[config.mk]
export PLATFORM = ihp-sg13g2
export DESIGN_NAME = plab4_net_domain_merge_flat
export DESIGN_NICKNAME = d
export VERILOG_FILES = /design/src/rtl/plab4_net_domain_merge_if.sv /design/src/rtl/plab4_net_domain_merge.sv /design/src/flat_wrapper.sv
export SDC_FILE = /design/constraint.sdc
export NUM_CORES = 1
export LEC_CHECK = 0
export BUFFER_PORTS_ARGS = -buffer_cell sg13g2_buf_2
export CORE_ASPECT_RATIO = 1.5
export CORE_MARGIN = 25
export CORE_UTILIZATION = 40
export DETAILED_ROUTE_END_ITERATION = 7
export GPL_TIMING_DRIVEN = 0
export PLACE_DENSITY = 0.57
export SYNTH_ARGS = -nofsm -noshare
export SYNTH_HDL_FRONTEND = slang
export SYNTH_SLANG_ARGS = --single-unit
[constraint.sdc]
create_clock -name clk -period 1.15 [get_ports clk]
set_input_delay 0.115 -clock clk [delete_from_list [all_inputs] [get_ports clk]]
set_output_delay 0.115 -clock clk [all_outputs]
set_load 0.01 [all_outputs]
[src/rtl/plab4_net_domain_merge_if.sv]
// plab4_net_domain_merge_if: val/rdy message channel carrying a control word and a data payload.
//   val          : message valid, driven by master
//   rdy          : message accepted this cycle when val && rdy, driven by slave
//   msg_control  : p_msg_cnbits control word, driven by master
//   msg_data     : p_msg_dnbits payload, driven by master
interface plab4_net_domain_merge_if #(
    parameter int p_msg_cnbits = 41,
    parameter int p_msg_dnbits = 32
);
    logic                    val;
    logic                    rdy;
    logic [p_msg_cnbits-1:0] msg_control;
    logic [p_msg_dnbits-1:0] msg_data;
    modport master (output val, msg_control, msg_data, input rdy);
    modport slave  (input val, msg_control, msg_data, output rdy);
endinterface

[src/rtl/plab4_net_domain_merge.sv]
// plab4_net_domain_merge: merges the domain-1 and domain-2 channels into one domain-tagged channel
// using per-domain FIFOs and a fixed time-division slot schedule.
//   clk        : clock, all state on posedge
//   reset      : asynchronous active-low reset; flushes both FIFOs and restarts the schedule
//   in_d1      : domain-1 input channel (slave); rdy = FIFO not full
//   in_d2      : domain-2 input channel (slave); rdy = FIFO not full
//   out        : merged output channel (master); carries the head of the granted FIFO
//   out_domain : 0 = domain 1, 1 = domain 2; tags the current output
// Optional feature: define PLAB4_NET_DOMAIN_MERGE_WORK_CONSERVING_EN to let an empty slot be
// borrowed by the other domain; the default build is strict TDM.
module plab4_net_domain_merge #(
    parameter int p_msg_cnbits  = 41,
    parameter int p_msg_dnbits  = 32,
    parameter int p_num_entries = 2,
    parameter int p_slot_len    = 4
) (
    input  logic                             clk,
    input  logic                             reset,
    plab4_net_domain_merge_if.slave          in_d1,
    plab4_net_domain_merge_if.slave          in_d2,
    plab4_net_domain_merge_if.master         out,
    output logic                             out_domain
);
    localparam int PW = p_num_entries > 1 ? $clog2(p_num_entries) : 1;
    localparam int CW = $clog2(p_num_entries + 1);
    localparam int SW = p_slot_len > 1 ? $clog2(p_slot_len) : 1;

    logic [p_msg_cnbits-1:0] ctrl_q [2][p_num_entries];
    logic [p_msg_dnbits-1:0] data_q [2][p_num_entries];
    logic [PW-1:0]           wr_ptr [2];
    logic [PW-1:0]           rd_ptr [2];
    logic [CW-1:0]           cnt    [2];
    logic [p_msg_cnbits-1:0] in_ctrl [2];
    logic [p_msg_dnbits-1:0] in_data [2];
    logic [1:0]              in_val, full, empty, enq, deq;
    logic [SW-1:0]           slot_cnt;
    logic                    cur_dom, gnt, wrap;

    function automatic logic [PW-1:0] nxt(input logic [PW-1:0] p);
        return (p == PW'(p_num_entries - 1)) ? '0 : p + 1'b1;
    endfunction

    assign in_val     = {in_d2.val, in_d1.val};
    assign in_ctrl[0] = in_d1.msg_control;
    assign in_ctrl[1] = in_d2.msg_control;
    assign in_data[0] = in_d1.msg_data;
    assign in_data[1] = in_d2.msg_data;

    always_comb begin
        for (int d = 0; d < 2; d++) begin
            full[d]  = cnt[d] == CW'(p_num_entries);
            empty[d] = cnt[d] == '0;
        end
    end

    assign in_d1.rdy = !full[0];
    assign in_d2.rdy = !full[1];
    assign enq       = in_val & ~full;

    // The schedule free-runs; traffic never shifts slot boundaries.
    assign wrap = slot_cnt == SW'(p_slot_len - 1);

    always_ff @(posedge clk or negedge reset) begin
        if (!reset) begin
            slot_cnt <= '0;
            cur_dom  <= 1'b0;
        end else begin
            slot_cnt <= wrap ? '0 : slot_cnt + 1'b1;
            cur_dom  <= wrap ? !cur_dom : cur_dom;
        end
    end

`ifdef PLAB4_NET_DOMAIN_MERGE_WORK_CONSERVING_EN
    assign gnt = (empty[cur_dom] && !empty[!cur_dom]) ? !cur_dom : cur_dom;
`else
    assign gnt = cur_dom;
`endif

    // Payload is forced to zero when nothing is offered so idle outputs never leak stale entries.
    assign out.val         = !empty[gnt];
    assign out.msg_control = out.val ? ctrl_q[gnt][rd_ptr[gnt]] : '0;
    assign out.msg_data    = out.val ? data_q[gnt][rd_ptr[gnt]] : '0;
    assign out_domain      = gnt;
    assign deq             = (out.val && out.rdy) ? (gnt ? 2'b10 : 2'b01) : 2'b00;

    always_ff @(posedge clk or negedge reset) begin
        if (!reset) begin
            for (int d = 0; d < 2; d++) begin
                wr_ptr[d] <= '0;
                rd_ptr[d] <= '0;
                cnt[d]    <= '0;
            end
        end else begin
            for (int d = 0; d < 2; d++) begin
                wr_ptr[d] <= enq[d] ? nxt(wr_ptr[d]) : wr_ptr[d];
                rd_ptr[d] <= deq[d] ? nxt(rd_ptr[d]) : rd_ptr[d];
                cnt[d]    <= cnt[d] + CW'(enq[d]) - CW'(deq[d]);
            end
        end
    end

    always_ff @(posedge clk) begin
        for (int d = 0; d < 2; d++) begin
            if (enq[d]) begin
                ctrl_q[d][wr_ptr[d]] <= in_ctrl[d];
                data_q[d][wr_ptr[d]] <= in_data[d];
            end
        end
    end
endmodule

[src/flat_wrapper.sv]
// flat-port wrapper written by rule: the top's interface ports become plain ports
module plab4_net_domain_merge_flat 
#(
    parameter int p_msg_cnbits  = 41,
    parameter int p_msg_dnbits  = 32,
    parameter int p_num_entries = 2,
    parameter int p_slot_len    = 4
)
  (clk, reset, out_domain, in_d1_val, in_d1_msg_control, in_d1_msg_data, in_d1_rdy, in_d2_val, in_d2_msg_control, in_d2_msg_data, in_d2_rdy, out_val, out_msg_control, out_msg_data, out_rdy);
  plab4_net_domain_merge_if #(.p_msg_cnbits(p_msg_cnbits), .p_msg_dnbits(p_msg_dnbits)) in_d1_i ();
  plab4_net_domain_merge_if #(.p_msg_cnbits(p_msg_cnbits), .p_msg_dnbits(p_msg_dnbits)) in_d2_i ();
  plab4_net_domain_merge_if #(.p_msg_cnbits(p_msg_cnbits), .p_msg_dnbits(p_msg_dnbits)) out_i ();
  input  logic clk;
  input  logic reset;
  output logic out_domain;
  input wire logic [$bits(in_d1_i.val)-1:0] in_d1_val;
  input wire logic [$bits(in_d1_i.msg_control)-1:0] in_d1_msg_control;
  input wire logic [$bits(in_d1_i.msg_data)-1:0] in_d1_msg_data;
  output wire logic [$bits(in_d1_i.rdy)-1:0] in_d1_rdy;
  input wire logic [$bits(in_d2_i.val)-1:0] in_d2_val;
  input wire logic [$bits(in_d2_i.msg_control)-1:0] in_d2_msg_control;
  input wire logic [$bits(in_d2_i.msg_data)-1:0] in_d2_msg_data;
  output wire logic [$bits(in_d2_i.rdy)-1:0] in_d2_rdy;
  output wire logic [$bits(out_i.val)-1:0] out_val;
  output wire logic [$bits(out_i.msg_control)-1:0] out_msg_control;
  output wire logic [$bits(out_i.msg_data)-1:0] out_msg_data;
  input wire logic [$bits(out_i.rdy)-1:0] out_rdy;
  assign in_d1_i.val = in_d1_val;
  assign in_d1_i.msg_control = in_d1_msg_control;
  assign in_d1_i.msg_data = in_d1_msg_data;
  assign in_d1_rdy = in_d1_i.rdy;
  assign in_d2_i.val = in_d2_val;
  assign in_d2_i.msg_control = in_d2_msg_control;
  assign in_d2_i.msg_data = in_d2_msg_data;
  assign in_d2_rdy = in_d2_i.rdy;
  assign out_val = out_i.val;
  assign out_msg_control = out_i.msg_control;
  assign out_msg_data = out_i.msg_data;
  assign out_i.rdy = out_rdy;
  plab4_net_domain_merge #(.p_msg_cnbits(p_msg_cnbits), .p_msg_dnbits(p_msg_dnbits), .p_num_entries(p_num_entries), .p_slot_len(p_slot_len)) u_core (.clk(clk), .reset(reset), .in_d1(in_d1_i), .in_d2(in_d2_i), .out(out_i), .out_domain(out_domain));
endmodule
==> results of run 1 <==
==> layout make-up <==
cell class	instances	share of cell area (%)
buffer	72	5.967
clock buffer	49	5.838
sequential	303	39.02
clock inverter	1	0.01430
inverter	5	0.09055
multi-input combinational	701	25.70
timing repair buffer	430	17.80
tie	292	5.566
==> metal layers <==
metal / global-route usage, % / share of wire (%) / vias up / wire [um]
Metal1: - / - / 5330 / -
Metal2: 18.74 / 52 / 4360 / 30130
Metal3: 14.37 / 48 / 46 / 28110
Metal4: 0 / 0.45 / 0 / 265
Metal5: 0 / 0 / - / 0
==> synthesized netlist by cell type (all sizes together), types with 3 or more instances <==
master    n
mux2    366
dfrbpq  303
o21ai    79
buf      78
nor2b    78
nand2b   77
a21oi    76
inv       5
nand2     4
or2       3
xnor2     3
==> where the power goes <==
group          switching [W]  internal (W)  total [W]
Sequential           0.00167        0.0215     0.0232
Combinational        0.00714        0.0129     0.0201
Clock                0.00317       0.00620    0.00937
Total                 0.0120        0.0407     0.0526
==> stage by stage <==
| step | cells | cell area [um2] | total power, W | utilization, % |
|---|---|---|---|---|
| after global routing | 1853 | 38070 | 0.05499 | 59.23 |
| after global placement | 1605 | 30150 | 0.03732 | 46.91 |
| after CTS | 1797 | 35930 | 0.05096 | 55.90 |
| after detailed placement | 1679 | 30690 | 0.03822 | 47.74 |
| after floorplan | 1379 | 28100 | 0.03303 | - |
| final | 1853 | 38070 | 0.05264 | 59.23 |
==> critical path, cell delays in order, from the launching register on <==
cell      delay (ps)
dfrbpq_2         200
o21ai_1           60
buf_2            110
buf_16           110
buf_16            80
buf_16            70
nand2b_1         100
o21ai_1          100
buf_2            140
==> path summary, 6_finish.rpt <==
kind,from,depth (start not counted),endpoint,slack (ps)
max in group asynchronous,reset,3,u_core.slot_cnt[0]$_DFF_PN0_,400
setup reg to reg,u_core.cnt[0]$_DFF_PN0_,9,u_core.ctrl_q[1][36]$_DFFE_PP_,-20
setup / recovery,u_core.out_domain$_DFFE_PN0P_,8,out_msg_data[2],-210
hold reg to reg,u_core.slot_cnt[0]$_DFF_PN0_,1,u_core.slot_cnt[0]$_DFF_PN0_,280
min in group asynchronous,reset,2,u_core.rd_ptr[0]$_DFFE_PN0P_,440
hold / removal,in_d1_msg_control[2],2,u_core.ctrl_q[0][2]$_DFFE_PP_,50
==> state kept, by name, indices dropped and copies added, names as in the netlist <==
name	count
u_core.cnt	4
u_core.ctrl_q	164
u_core.data_q	128
u_core.out_domain	1
u_core.rd_ptr	2
u_core.slot_cnt	2
u_core.wr_ptr	2
==> what timing repair did <==
item | 4_1_cts | 5_1_grt
endpoints found under the setup margin | 357 | 275
hold endpoints to repair | 74 | 9
setup buffers | 23 | 53
gates resized for setup | 292 | 122
hold buffers | 50 | 8
pin swaps | 29 | 13
==> kinds of logic after synthesis <==
kind of cell	count (synthesis)	synth area share (%)
mux	366	25.57
flops	303	57.12
simple gates	173	6.109
compound gates	157	5.508
buf+inv	83	5.383
xor+xnor	5	0.2793
other cells	1	0.02793
==> summary.md, run 1 <==
| Metric | Value |
|---|---|
| Status | complete, but fails checks |
| Failing checks | negative setup slack |
| Vias/cell | 5.254 |
| Pwr dens | 1383 nW/um2 |
| Yosys cell types | 31 |
| Total global-route track usage | 8.197% |
| Die Ht | 362.2 um |
| Global-route wire length before repair | 84,720 um |
| Max-fanout violation count | 0 |
| Worst Skew | 7.084 ps |
| Final Max Slew Viols | 0 |
| Worst Tran Pin Value | 241.7 ps |
| Wirelength, routed | 58,510 um |
| Min-Delay Path Class | in -> reg |
| Leak | 2038 nW |
| Die area | 93,480 um2 |
| Initial DRC Count | 309 |
| Most common cell after layout, fill and taps aside | mux2_1 |
| Final ANT Viol Nets | 0 |
| Diodes inserted | 0 |
| Mapped Area | 25,990 um2 |
| Mean Syn Cell Area | 23.89 um2 |
| I/O Buffers | 226 |
| CP startpoint kind | register |
| Synth top area share | 57.12% |
| Routed vias | 9,736 |
| Multi-input logic area | 9785 um2 |
| Worst path arrival time | 1240 ps |
| Clock Sinks | 303 |
| Final hold vios | 0 |
| Minimum clock period | 1357 ps |
| VDD IR-drop max | 29,180 uV |
| Root Buffer | buf_16 |
| CTS Buf Count | 47 |
| Synthesized flop and latch total | 303 |
| TNS Setup | -10,530 ps |
| Die W | 258.1 um |
| Yosys top cell by area | dfrbpq_1 |
| Worst setup path category | reg -> out |
| Sequential-to-total area share from yosys stat | 57.12% |
| Final setup viols | 139 |
| Register Area | 14,860 um2 |
| FMAX | 736.7 MHz |
| Final period util | 118.0% |
| Max Cap Violations | 0 |
| Ys flop type | dfrbpq_1 |
| Tapcells | 0 |
| Number of global-route vias before repair | 11,070 |
| Antenna violations before repair | 0 |
| Core Area | 64,270 um2 |
| Placer Congestion | 0.5489 |
| Rel. slew slack | 90.36% |
| Ys Warns | 1 |
| # fillers | 3,142 |
| Routed WL per cell | 31.58 um |
| CTS H-Tree Depth | 3 |
| Largest net degree at the start of global routing | 9 |
| Overflow after GRT | 0 |
| P&R area growth vs syn | 46.50% |
| DP Wirelength | 44,220 um |
| Initial cell density of the core | 40.43% |
| RSZ-0062 raised after global routing | yes |
| Critical Path RT | 1030 ps |
| Share of layout cells above drive strength 1 | 26.23% |
| Final worst slack | -207.5 ps |
| Num ports | 228 |
| # nets final | 2,003 |
| Reg clk slew, reported paths | 20 ps |
| Setup crit end kind | output pin |
| Most frequent cells in the layout | 363 x mux2_1, 296 x dfrbpq_1, 292 x tiehi, 251 x buf_2, 135 x buf_16 |
| Crit-path max FO | 8 |
| Synth top area cells | dfrbpq_1 57%, mux2_1 25%, o21ai_1 2.8% |
| Cells after Synth | 1,088 |
| CTS tree | done |
| Total iterations of the first detailed-routing run | 4 |
| Clk buf depth | 3 |
| Worst skew pair latency | 270 ps |
| Hold WS | 46.38 ps |
| Row cnt | 82 |
| DRC | 0 |
| Post-Place Worst Slack | -904.1 ps |
Power figures use the tool's default switching activity.
==> run 2, diff against run 1 <==
==> constraint.sdc (replaced) <==
create_clock -name clk -period 1.15 [get_ports clk]
set_input_delay 0.0575 -clock clk [delete_from_list [all_inputs] [get_ports clk]]
set_output_delay 0.0575 -clock clk [all_outputs]
set_load 0.01 [all_outputs]
==> summary.md, run 2 (same netlist as run 1, synthesis figures left out) <==
| Metric | Value |
|---|---|
| PnR Total Power | 0.05277 W (was 0.05264 W) |
| Global-route wire length before repair | 87,210 um (was 84,720 um) |
| Final ANT Viol Nets | 0 (unchanged) |
| Comb power frac | 38.3% (was 38.2%) |
| CTS tree | done (unchanged) |
| Most common cell after layout, fill and taps aside | mux2_1 (unchanged) |
| Max Cap Violations | 0 (unchanged) |
| Core Area | 64,270 um2 (unchanged) |
| Worst Tran Pin Value | 244.3 ps (was 241.7 ps) |
| R2r startpoint | u_core.cnt[2]$_DFF_PN0_ (was u_core.cnt[0]$_DFF_PN0_) |
| Routed vias | 10,040 (was 9,736) |
| # fillers | 3,029 (was 3,142) |
| Final hold vios | 0 (unchanged) |
| Tapcells | 0 (unchanged) |
| Setup crit end kind | output pin (unchanged) |
| Die area | 93,480 um2 (unchanged) |
| Final worst slack | -141.6 ps (was -207.5 ps) |
| Sw Pwr | 0.01201 W (was 0.01198 W) |
| Hold Path Stages | 3 (was 2) |
| Row cnt | 82 (unchanged) |
| Initial cell density of the core | 40.43% (unchanged) |
| Reg clk slew, reported paths | 20 ps (about the same) |
| Worst Skew | 5.902 ps (was 7.084 ps) |
| Final setup viols | 225 (was 139) |
| DRC | 0 (unchanged) |
| Critical Path RT | 1090 ps (was 1030 ps) |
| Reg-to-reg critical path endpoint | u_core.data_q[0][60]$_DFFE_PP_ (was u_core.ctrl_q[1][36]$_DFFE_PP_) |
| RSZ-0062 raised after global routing | yes (unchanged) |
| Final period util | 112.3% (was 118.0%) |
| Failing checks | negative setup slack (unchanged) |
| R2R setup slack | -80 ps (was -20 ps) |
| CTS H-Tree Depth | 3 (unchanged) |
| Clock Sinks | 303 (unchanged) |
| DP Wirelength | 44,220 um (unchanged) |
| # nets final | 2,092 (was 2,003) |
| Largest net degree at the start of global routing | 9 (unchanged) |
| Worst path arrival time | 1230 ps (was 1240 ps) |
| Multi-input logic area | 9760 um2 (was 9785 um2) |
| Total global-route track usage | 8.353% (was 8.197%) |
| Vias/cell | 5.167 (was 5.254) |
| Wirelength, routed | 59,300 um (was 58,510 um) |
| Root Buffer | buf_16 (unchanged) |
| Worst min-delay path startpoint | out_rdy (was in_d1_msg_control[2]) |
| Num ports | 228 (unchanged) |
| I/O Buffers | 226 (unchanged) |
| Worst Hold End | u_core.cnt[0]$_DFF_PN0_ (was u_core.ctrl_q[0][2]$_DFFE_PP_) |
| Die W | 258.1 um (unchanged) |
| Initial DRC Count | 345 (was 309) |
| P&R area growth vs syn | 52.13% (was 46.50%) |
| Worst skew pair latency | 270 ps (about the same) |
| Utilization after layout | 61.51% (was 59.23%) |
| Pint | 0.04076 W (was 0.04066 W) |
| CP startpoint kind | register (unchanged) |
| Worst setup path category | reg -> out (unchanged) |
| VDD IR-drop max | 59,110 uV (was 29,180 uV) |
| Minimum clock period | 1292 ps (was 1357 ps) |
| CTS Buf Count | 47 (unchanged) |
| Diodes inserted | 0 (unchanged) |
| Overflow after GRT | 0 (unchanged) |
| Register Area | 14,860 um2 (unchanged) |
| Clock power share | 17.8% (about the same) |
| Reg power frac | 43.9% (was 44.0%) |
| Clk buf depth | 3 (unchanged) |
| Die Ht | 362.2 um (unchanged) |
| Routed WL per cell | 30.54 um (was 31.58 um) |
| Max-fanout violation count | 0 (unchanged) |
| Rel. slew slack | 90.26% (was 90.36%) |
| Leak | 1982 nW (was 2038 nW) |
| Total iterations of the first detailed-routing run | 4 (unchanged) |
| Sw frac | 22.75% (was 22.76%) |
| Status | complete, but fails checks (unchanged) |
| R2R cell count | 10 (was 9) |
| Most frequent cells in the layout | 363 x mux2_1, 296 x dfrbpq_1, 292 x tiehi, 246 x buf_2, 148 x dlygate4sd3_1 (was 363 x mux2_1, 296 x dfrbpq_1, 292 x tiehi, 251 x buf_2, 135 x buf_16) |
| Hold WS | 69.75 ps (was 46.38 ps) |
| Crit-path max FO | 8 (unchanged) |
| Antenna violations before repair | 0 (unchanged) |
| Share of layout cells above drive strength 1 | 24.36% (was 26.23%) |
| Final Max Slew Viols | 0 (unchanged) |
| Min-Delay Path Class | in -> reg (unchanged) |
| Placer Congestion | 0.5489 (unchanged) |
| FMAX | 774.3 MHz (was 736.7 MHz) |
| Pwr dens | 1335 nW/um2 (was 1383 nW/um2) |
| Max reg flops | 164 (unchanged) |
| Number of global-route vias before repair | 11,580 (was 11,070) |
==> run 2: cell types whose count changed in the layout (fill, tap and decap cells not counted), sizes merged <==
cell,previous run,this run
buf,493,492
dlygate4sd3,58,148
==> run 2: timing repair <==
| item | 4_1_cts | 5_1_grt |
|---|---|---|
| hold endpoints to repair | 296 | 0 |
| gates resized for setup | 313 | 91 |
| hold buffers | 148 | 0 |
| setup buffers | 41 | 41 |
| endpoints found under the setup margin | 356 | 266 |
| pin swaps | 33 | 9 |
==> run 2: worst max-delay path by stage <==
stage                                        startpoint                            end  cells after the start
final                      u_core.rd_ptr[1]$_DFFE_PN0P_            out_msg_control[20]                      8
after detailed placement        u_core.cnt[3]$_DFF_PN0_  u_core.ctrl_q[0][7]$_DFFE_PP_                      9
after CTS                 u_core.out_domain$_DFFE_PN0P_                out_msg_data[2]                      9
after global placement     u_core.rd_ptr[1]$_DFFE_PN0P_            out_msg_control[17]                      6
after global routing       u_core.rd_ptr[0]$_DFFE_PN0P_            out_msg_control[11]                      9
after floorplan                 u_core.cnt[3]$_DFF_PN0_  u_core.ctrl_q[0][0]$_DFFE_PP_                      7
==> run 2: critical path, cell delays in order, from the launching register on <==
cell and delay [ps]:
dfrbpq_2 200, buf_8 90, buf_16 90, buf_8 80, buf_8 80, nor2b_1 60
a21oi_1 50, o21ai_1 170, buf_2 130
==> run 2: power by group through the flow <==
stage | sequential [W] | clock, W | combinational, W
2_1_floorplan | 0.0227 | 0 | 0.0104
3_3_place_gp | 0.0231 | 0 | 0.0142
3_5_place_dp | 0.0233 | 0 | 0.0150
4_1_cts | 0.0232 | 0.00953 | 0.0190
5_1_grt | 0.0236 | 0.00988 | 0.0216
6_report | 0.0232 | 0.00938 | 0.0202
==> run 2: cell type report <==
cell class	count	share of cell area, %
multi-input combinational	701	24.69
tie	292	5.360
sequential	303	37.58
clock buffer	49	5.622
inverter	5	0.08261
buffer	66	5.080
clock inverter	1	0.01377
timing repair buffer	525	21.58
==> run 2: per-stage QoR <==
step	cells	setup TNS [ps]	worst slack (ps)	cell area (um2)
floorplan	1379	0	161.7	28100
global placement	1605	-1941	-116.6	30150
detailed placement	1679	-215870	-904.1	30690
CTS	1911	-18180	-216.3	38100
global route	1942	-35590	-294.0	39540
finish	1942	-11140	-141.6	39540
==> run 2: layer usage <==
metal	share of wire, %	wire (um)	track usage (%)	up-vias
Metal1	-	-	-	5501
Metal2	52	30910	19.24	4494
Metal3	47	28120	14.53	40
Metal4	0.44	261	0	0
Metal5	0	0	0	-
